$ cat src/rtl/pulse_sync_issuer_3bit.sv
// Fast-side issuer: queues up to 3 events per bit, issues them as 1-cycle pulses when busy is low.
// Event->pulse 2 cycles; issues spaced GUARD_CYC+2 apart; PULSE_SYNC_ISSUER_OVF_EN enables sticky ovf.
module pulse_sync_issuer_3bit #(
    parameter int unsigned GUARD_CYC = 3
) (
    input  logic       clk,
    input  logic       rst,
    input  logic [2:0] ev_3bit,
    input  logic       busy,
    input  logic       ovf_clr,
    output logic [2:0] sig_3bit,
    output logic [2:0] pending_3bit,
    output logic       ovf
);

    typedef enum logic [1:0] {
        ST_IDLE  = 2'd0,
        ST_GUARD = 2'd1,
        ST_WAIT  = 2'd2
    } state_t;

    localparam logic [3:0] GUARD_LD = 4'(GUARD_CYC);

    state_t          r_state;
    logic [3:0]      r_guard;
    logic [2:0]      r_sig;
    logic [2:0][1:0] r_cnt;

    logic [2:0]      w_nz;
    logic [2:0]      w_lost;
    logic [2:0][1:0] w_cnt_nxt;
    logic            w_any;

    // A bit is "issued" while its pulse is on the wire, so the count drops
    // in the pulse cycle; an event in that same cycle cancels the drop.
    always_comb begin
        w_nz      = '0;
        w_lost    = '0;
        w_cnt_nxt = r_cnt;
        for (int i = 0; i < 3; i++) begin
            w_nz[i] = (r_cnt[i] != 2'd0);
            if (r_sig[i] && !ev_3bit[i]) begin
                w_cnt_nxt[i] = r_cnt[i] - 2'd1;
            end else if (ev_3bit[i] && !r_sig[i]) begin
                if (r_cnt[i] == 2'd3) begin
                    w_lost[i] = 1'b1;
                end else begin
                    w_cnt_nxt[i] = r_cnt[i] + 2'd1;
                end
            end
        end
    end

    assign w_any = |w_nz;

    always_ff @(posedge clk or negedge rst) begin
        if (!rst) begin
            r_cnt <= '0;
        end else begin
            r_cnt <= w_cnt_nxt;
        end
    end

    always_ff @(posedge clk or negedge rst) begin
        if (!rst) begin
            r_state <= ST_IDLE;
            r_guard <= 4'd0;
            r_sig   <= 3'b000;
        end else begin
            case (r_state)
                ST_IDLE: begin
                    if (!busy && w_any) begin
                        r_sig   <= w_nz;
                        r_guard <= GUARD_LD;
                        r_state <= ST_GUARD;
                    end else begin
                        r_sig <= 3'b000;
                    end
                end
                // busy is deliberately ignored here: the synchronizer has not
                // yet had time to raise it for the pulse just sent.
                ST_GUARD: begin
                    r_sig <= 3'b000;
                    if (r_guard <= 4'd1) begin
                        r_guard <= 4'd0;
                        r_state <= ST_WAIT;
                    end else begin
                        r_guard <= r_guard - 4'd1;
                    end
                end
                ST_WAIT: begin
                    r_sig <= 3'b000;
                    if (!busy) begin
                        r_state <= ST_IDLE;
                    end
                end
                default: begin
                    r_sig   <= 3'b000;
                    r_guard <= 4'd0;
                    r_state <= ST_IDLE;
                end
            endcase
        end
    end

    assign sig_3bit     = r_sig;
    assign pending_3bit = w_nz;

`ifdef PULSE_SYNC_ISSUER_OVF_EN
    logic r_ovf;

    // Set wins over a same-cycle clear so no loss goes unreported.
    always_ff @(posedge clk or negedge rst) begin
        if (!rst) begin
            r_ovf <= 1'b0;
        end else if (|w_lost) begin
            r_ovf <= 1'b1;
        end else if (ovf_clr) begin
            r_ovf <= 1'b0;
        end
    end

    assign ovf = r_ovf;
`else
    logic w_unused_ovf;

    assign w_unused_ovf = ovf_clr ^ (|w_lost);
    assign ovf          = 1'b0;
`endif

endmodule
$ cat config.mk
export PLATFORM = ihp-sg13g2
export DESIGN_NAME = pulse_sync_issuer_3bit
export DESIGN_NICKNAME = d
export VERILOG_FILES = /design/src/rtl/pulse_sync_issuer_3bit.sv
export SDC_FILE = /design/constraint.sdc
export NUM_CORES = 1
export LEC_CHECK = 0
export BUFFER_PORTS_ARGS = -buffer_cell sg13g2_buf_2
export CAP_MARGIN = 20
export CORE_AREA = 35 35 98 101
export DETAILED_ROUTE_END_ITERATION = 12
export DIE_AREA = 0 0 133 136
export GPL_TIMING_DRIVEN = 0
export MAX_ROUTING_LAYER = Metal4
export PLACE_DENSITY = 0.58
export SYNTH_ARGS = -nofsm -noshare
export SYNTH_HDL_FRONTEND = slang
export SYNTH_SLANG_ARGS = --single-unit
export TNS_END_PERCENT = 20
$ cat constraint.sdc
create_clock -name clk -period 0.9 [get_ports clk]
set_clock_uncertainty 0.05 [all_clocks]
set_input_delay 0.045 -clock clk [delete_from_list [all_inputs] [get_ports clk]]
set_output_delay 0.045 -clock clk [all_outputs]
set_load 0.02 [all_outputs]
==> results.toml, run 1 <==
[power_and_ir_drop]
p_per_area_mw_per_mm2 = 1360
ir_worst_vdd_mv = 7.21
p_leak_nw = 147
fin_total_pwr_mw = 2.11

[floorplanning]
io_pins = 14
row_count = 16
die_area_mm2 = 0.0181
n_tap_cell = 0
die_w_um = 133
design.core.area_mm2 = 0.00380
die_h_um = 136
initial_core_util_pct = 35.4

[worst_hold_path]
min_to = "sig_3bit[1]"
hold_class = "input pin to flop"
min-delay-start = "busy"
whs_path_depth = 3

[cts]
cts.clk_slew.worst_paths_ps = 50
clock_latency_ps = 180
root_buffer = "buf_2"
clock_path_buffers = 2
htreeDepth = 2
numCtsBuffers = 5
cts_tree = "built"
clock_sinks = 15

[setup_path]
reg2reg_to = "r_guard[3]"
reg2reg_from = "r_cnt[0]"
reg2reg_depth = 4
reg2reg_slack_ps = 60
cp_max_fo = 4
critPathMaxStageDelay_ps = 200
arrival_ps = 850
cp_cell_sequence = "nor4_2 > a21oi_2 > nand2_2 > and3_1"
path_class = "flop to flop"
cp_slowest_cell = "dfrbpq_2"
start_kind = "flop"
required_ps = 910
cp-end-kind = "flop"

[logic_synthesis]
synth_area_mm2 = 0.00135
yosys.area.top_type = "dfrbpq_1"
ys_seq_area_share_pct = 54.6
yosys.area_share.simple_pct = 23.3
synth_compound_area_share_pct = 17.0
yosys-top-cells-count = "15 x dfrbpq_1, 15 x o21ai_1, 8 x nand2b_1"
yosys.area_share.xor_xnor_pct = 1.08
synthMuxAreaShare_pct = 0
yosys_warnings = 1
ys_seq_elements = 15
synthDistinctLibCells = 22
syn-mean-instance-area_um2 = 16.4
synth_top_area_share_pct = 54.6
synthTopCellsByArea = "dfrbpq_1 55%, o21ai_1 10%, nand2b_1 5.4%"
synthFlopType = "dfrbpq_1"
synthesis.nets = 89
synthCells = 82
synth_comb_area_leader = "simple AND/OR/NAND/NOR gates"

[route]
routedWlPerCell_um = 23.1
drtIter0Drc = 8
viasPerCell = 5.69
routed-wl-metal3_um = 1150
num_vias = 592
drc_errors = 0
wl_metal2_um = 1260
dr.pass1.iters = 4
antenna_left = 0
drt-total-wl_um = 2410
wl_metal4_um = 0

[run_status]
outcome = "complete, no violations"

[sta]
finalSetupViolCount = 0
max_slew_margin_pct = 91.0
final-hold-violation-count = 0
drv_fanout = 0
drv_slew = 0
rsz0062_at_grt = "false"
fmax_mhz = 1200
tightestPinTransition_ps = 225
fin_crit_sh_pct = 92.9
setup_ws_ps = 63.5
finalCriticalPeriod_ps = 836
setup_tns_ps = 0

[layout]
syn_to_final_growth_pct = 15.1
drive_gt1_share_pct = 25.0
layout.nets = 112
num_antenna_cells = 0

[placed_design]
dpl.hpwl_um = 1860
pre_cts_slack_ps = 20.8
io_buffers = 11
place.gp.congestion = 0.582

[grt]
grt_overflow_total = 0
grt_pass1_vias = 624
globalRouteTotalUtil_pct = 2.65
grt_pass1_wl_um = 3730
grt_use_metal4_pct = 0
grt_use_metal3_pct = 3.58
top_usage_layer = "Metal2"
grt_max_degree = 9
antenna_found_initial = 0
grtUsagemetal2_pct = 4.08

[job]
cap_violations = 0
cells by family (layout without fill, tap and decap cells):
logic type                after synthesis  count (layout)
and+or+nand+nor                        34              34
AOI/OAI and AO/OA                      23              23
DFF                                    15              15
buffers and inverters                   8              30
other                                   1               1
xor gates and xnor gates                1               1
layer usage:
layer   up-vias  part of all wire (%)
Metal2      263                    52
Metal3        0                    48
Metal1      329                     -
Metal4        0                     0
Metal5        -                     0
per-stage QoR:
stage | util (%) | instance area, um2 | hold WS (ps) | instances
floorplan | - | 1350 | 92.0 | 82
global placement | 38.0 | 1450 | 187 | 93
detailed placement | 38.4 | 1460 | 181 | 95
CTS | 39.7 | 1510 | 0.749 | 101
global route | 40.7 | 1550 | 60.7 | 104
finish | 40.7 | 1550 | 74.9 | 104
layout make-up:
class / instances / area [um2]
fill: 244 / 2250
sequential: 15 / 740
multi-input combinational: 58 / 557
timing repair buffer: 16 / 147
clock buffer: 5 / 45.4
inverter: 7 / 39.9
buffer: 1 / 7.26
tie: 1 / 7.26
clock inverter: 1 / 5.44
repair_timing:
item,4_1_cts,5_1_grt
gates resized for setup,0,3
endpoints found under the hold margin,0,1
setup endpoints to repair,0,4
hold buffers,0,1
setup buffers,0,2
worst max-delay path by stage:
stage / start / end / slack [ps] / cells after the start
global route: r_state[0] / r_guard[1] / 5 / 4
global placement: r_cnt[1] / r_guard[3] / 30 / 4
CTS: r_cnt[1] / r_guard[3] / 20 / 4
detailed placement: r_cnt[1] / r_guard[0] / 20 / 4
finish: r_cnt[0] / r_guard[3] / 60 / 4
floorplan: r_cnt[1] / r_guard[3] / 120 / 4
worst max-delay path: cells and delay by family, from the launching register on:
family	cells	cell delay [ps]
AOI/OAI and AO/OA	1	130
DFF	1	200
and+or+nand+nor	3	340
flip-flops by register name (all words and copies together), names as in the netlist:
register  cells
sig_3bit      3
r_state       2
r_cnt         6
r_guard       4
layout by cell type (no fill, tap or decap):
cell type      count
nor2_1             7
nor4_2             1
tielo              1
dlygate4sd3_1      1
or2_1              1
buf_1              4
nand3_1            1
nor2b_1            2
nand2_1            5
nand2b_1           8
dfrbpq_1          12
xor2_1             1
nor3_2             1
inv_2              1
and3_1             1
nand2_2            1
inv_1              7
a21oi_2            1
nor2_2             1
o21ai_1           15
buf_2             17
a21o_1             4
dfrbpq_2           3
nor3_1             5
a21oi_1            3
report_power, final:
part	switching [mW]	internal (mW)
registers	0.153	1.20
logic	0.273	0.220
clock network	0.154	0.113
total	0.580	1.53
(Power assumes the default switching activity.)
==> inputs of run 2 (changes only) <==
clock period = 0.8 ns   (was 0.9 ns; I/O delays follow)
==> results.toml, run 2 (synthesis results as in run 1) <==
[run_status]
outcome = "finished with violations"
violations = "negative setup slack"

[setup_path]
critPathMaxStageDelay_ps = 200
arrival_ps = 820
start_kind = "flop"
cp_cell_sequence = "nor4_2 > a21oi_2 > o21ai_1 > o21ai_1"
required_ps = 810
cpLargestDelayFamily = "compound AO/OA/AOI/OAI gates"
crit_top_cell = "o21ai_1"
path_buf_inv = 0
cp_slowest_cell = "dfrbpq_2"
path_class = "flop to flop"
cp_max_fo = 4
cp-end-kind = "flop"

[worst_hold_path]
hold_class = "input pin to flop"

[route]
dr.pass1.iters = 3
drtIter0Drc = 9
num_vias = 609
antenna_left = 0
wl_metal2_um = 1330
drt-total-wl_um = 2490
routedWlPerCell_um = 23.3
routed-wl-metal3_um = 1170
viasPerCell = 5.69
wl_metal4_um = 0
drc_errors = 0

[layout]
syn_to_final_growth_pct = 18.1
drive_gt1_share_pct = 31.8
fin_util_pct = 41.8
fin_cells = 107
num_antenna_cells = 0
fillCellCount = 245
layout.nets = 115
finalInstanceArea_mm2 = 0.00159
largest_reg_flops = 6
final_cell_mix = "18 x buf_2, 15 x o21ai_1, 8 x nand2b_1, 8 x dfrbpq_2"
final_common_cell = "buf_2"
regMostFlops = "r_cnt"

[sta]
drv_fanout = 0
finalSetupViolCount = 2
final-hold-violation-count = 0
setup_tns_ps = -11.4
setup_ws_ps = -6.20
finalCriticalPeriod_ps = 806
hold_ws_ps = 122
fmax_mhz = 1240
fin_crit_sh_pct = 101
rsz0062_at_grt = "true"
tightestPinTransition_ps = 226
drv_slew = 0
max_slew_margin_pct = 91.0

[power_and_ir_drop]
p_leak_nw = 145
clkPwrFrac_pct = 12.3
seq_power_share_pct = 63.0
netSwitchingFraction_pct = 27.6
ir_worst_vdd_mv = 5.70
power_switching_mw = 0.672
intPower_mw = 1.76
p_comb_share_pct = 24.7
fin_total_pwr_mw = 2.43
p_per_area_mw_per_mm2 = 1530

[floorplanning]
n_tap_cell = 0
initial_core_util_pct = 35.4
die_h_um = 136
design.core.area_mm2 = 0.00380
io_pins = 14
die_w_um = 133
die_area_mm2 = 0.0181
row_count = 16

[cts]
htreeDepth = 2
cts.clk_slew.worst_paths_ps = 50
clock_latency_ps = 180
cts_tree = "built"
root_buffer = "buf_2"
clock_path_buffers = 2
clock_sinks = 15
numCtsBuffers = 5

[grt]
antenna_found_initial = 0
grt_pass1_vias = 649
grt_overflow_total = 0
globalRouteTotalUtil_pct = 2.76
grt_max_degree = 9
grt_pass1_wl_um = 3910

[job]
cap_violations = 0

[placed_design]
placed_area_mm2 = 0.00146
place.gp.congestion = 0.582
io_buffers = 11
place_inst = 95
pre_cts_slack_ps = -79.2
dpl.hpwl_um = 1860
run 2: cell types whose count changed in the layout (fill, tap and decap cells not counted), sizes merged:
cell / change
buf: +3
run 2: layout make-up:
type | count | area, um2 | share of cell area (%)
Sequential cell | 15 | 749 | 47.1
Multi-Input combinational cell | 58 | 564 | 35.5
Timing Repair Buffer | 19 | 171 | 10.7
Clock buffer | 5 | 45.4 | 2.85
Inverter | 7 | 39.9 | 2.51
Buffer | 1 | 7.26 | 0.457
Tie cell | 1 | 7.26 | 0.457
Clock inverter | 1 | 5.44 | 0.342
run 2: worst min-delay path, delay by kind of cell:
family	cells	cell delay (ps)
compound gates	1	40
buf+inv	1	60
simple gates	3	180
run 2: per-layer routing:
layer	vias to the layer above	global-route usage, %	part of all wire [%]
Metal4	0	0	0
Metal2	272	4.39	53
Metal5	-	-	0
Metal3	0	3.63	47
Metal1	337	-	-
run 2: worst paths after layout:
path,start,endpoint,slack (ps),depth (start not counted)
max,r_cnt[1],r_guard[0],-6,4
min,ev_3bit[2],r_cnt[4],120,5
max reg2reg,r_cnt[1],r_guard[0],-6,4
min reg2reg,r_cnt[4],r_cnt[4],250,1
max in group asynchronous,rst,r_cnt[0],180,3
min in group asynchronous,rst,r_cnt[3],220,2
run 2: power groups by stage:
stage | sequential (mW) | combinational (mW) | clock, mW
6_report | 1.53 | 0.601 | 0.300
3_5_place_dp | 1.53 | 0.531 | 0
3_3_place_gp | 1.52 | 0.515 | 0
5_1_grt | 1.56 | 0.686 | 0.342
2_1_floorplan | 1.52 | 0.361 | 0
4_1_cts | 1.52 | 0.591 | 0.311
run 2: repair_timing:
item                                    4_1_cts  5_1_grt
pin swaps                                     5        0
setup buffers                                 4        1
endpoints found under the hold margin         1        0
endpoints found under the setup margin        5        8
hold buffers                                  1        0
resized for setup                             7        4
==> inputs of run 3 (changes only) <==
BUFFER_PORTS_ARGS = -buffer_cell sg13g2_buf_4   (was -buffer_cell sg13g2_buf_2)
==> results.toml, run 3 (synthesis results as in run 1) <==
[run_status]
violations = "negative setup slack"
outcome = "finished with violations"

[route]
dr.pass1.iters = 4
top_layer = "Metal3"
viasPerCell = 5.72
wl_metal2_um = 1170
drc_errors = 0
wl_metal4_um = 0
drtIter0Drc = 32
num_vias = 606
routedWlPerCell_um = 22.1
antenna_left = 0
drt-total-wl_um = 2340
routed-wl-metal3_um = 1170

[grt]
grt_max_degree = 9
antenna_found_initial = 0
grt_pass1_vias = 593
grt_overflow_total = 0
globalRouteTotalUtil_pct = 2.66
grt_pass1_wl_um = 3610

[placed_design]
io_buffers = 11
place_inst = 95
place.gp.congestion = 0.590
pre_cts_slack_ps = -114
dpl.hpwl_um = 1770

[setup_path]
cp_max_fo = 4
path_class = "flop to flop"
start_kind = "flop"
arrival_ps = 830
required_ps = 810
cp-end-kind = "flop"

[power_and_ir_drop]
intPower_mw = 1.78
power_switching_mw = 0.645
p_comb_share_pct = 25.2
clkPwrFrac_pct = 11.8
netSwitchingFraction_pct = 26.6
p_leak_nw = 146
ir_worst_vdd_mv = 5.75
seq_power_share_pct = 63.0
p_per_area_mw_per_mm2 = 1480

[sta]
final-hold-violation-count = 0
drv_slew = 0
finalSetupViolCount = 4
setup_ws_ps = -17.5
rsz0062_at_grt = "true"
hold_ws_ps = 124
max_slew_margin_pct = 91.0
drv_fanout = 0
fmax_mhz = 1220
fin_crit_sh_pct = 102
finalCriticalPeriod_ps = 818
tightestPinTransition_ps = 225

[floorplanning]
die_w_um = 133
initial_core_util_pct = 35.4
io_pins = 14
design.core.area_mm2 = 0.00380
die_area_mm2 = 0.0181
die_h_um = 136
row_count = 16
n_tap_cell = 0

[layout]
num_antenna_cells = 0
largest_reg_flops = 6
layout.nets = 114
final_cell_mix = "15 x o21ai_1, 11 x buf_4, 9 x dfrbpq_1"
drive_gt1_share_pct = 27.4
final_common_cell = "o21ai_1"
fin_cells = 106
syn_to_final_growth_pct = 21.2
regMostFlops = "r_cnt"

[worst_hold_path]
hold_class = "input pin to flop"

[cts]
clock_latency_ps = 180
numCtsBuffers = 5
htreeDepth = 2
clock_sinks = 15
root_buffer = "buf_2"
clock_path_buffers = 2
cts_tree = "built"
cts.clk_slew.worst_paths_ps = 50

[job]
cap_violations = 0
[run 3: cell count changes in the layout (fill, tap and decap cells not counted)]
cell      previous run  this run
buf_2               18         5
buf_4                0        11
dfrbpq_2             8         6
nor2_2               3         2
nor2_1               5         6
dfrbpq_1             7         9
buf_1                6         7
[run 3: timing repair]
item                       4_1_cts  5_1_grt
pin swaps                        5        0
hold buffers                     1        0
setup buffers                    4        0
resized for setup                6        1
hold endpoints to repair         1        0
setup endpoints to repair        6        9
[run 3: area by class of cell]
type | instances | area [um2]
fill | 225 | 2170
sequential | 15 | 746
multi-input combinational | 58 | 561
timing repair buffer | 18 | 220
clock buffer | 5 | 45.4
inverter | 7 | 39.9
buffer | 1 | 7.26
tie | 1 | 7.26
clock inverter | 1 | 5.44
[run 3: final timing paths]
check / start / to / slack (ps) / cells past startpoint
worst max-delay path: r_cnt[3] / r_guard[1] / -20 / 4
worst min-delay path: ev_3bit[1] / r_cnt[2] / 120 / 4
worst max register to register: r_cnt[3] / r_guard[1] / -20 / 4
worst min register to register: r_guard[3] / r_guard[3] / 260 / 1
max in group asynchronous: rst / sig_3bit[2] / 170 / 3
min in group asynchronous: rst / r_state[1] / 230 / 2
[run 3: through the flow]
step | power, mW | utilization [%] | instance area [um2] | TNS [ps]
2_1_floorplan | 1.88 | - | 1350 | 0
3_3_place_gp | 2.08 | 39.6 | 1510 | -246
3_5_place_dp | 2.09 | 40.0 | 1520 | -622
4_1_cts | 2.44 | 42.8 | 1630 | -84.6
5_1_grt | 2.57 | 42.9 | 1630 | -545
6_report | 2.42 | 42.9 | 1630 | -39.7
[run 3: power groups by stage]
stage	sequential (mW)	clock, mW	combinational (mW)
3_5_place_dp	1.52	0	0.568
3_3_place_gp	1.52	0	0.552
5_1_grt	1.55	0.326	0.692
6_report	1.53	0.287	0.610
2_1_floorplan	1.52	0	0.361
4_1_cts	1.52	0.298	0.620
[run 3: critical path: stages (launching register included)]
cell and delay [ps]:
dfrbpq_2 190, nor4_2 150, a21oi_2 140, o21ai_1 110
o21ai_1 60
[run 3: per-layer routing]
layer   vias up  track usage [%]
Metal5        -                -
Metal4        0                0
Metal3        0             3.63
Metal2      269             4.06
Metal1      337                -
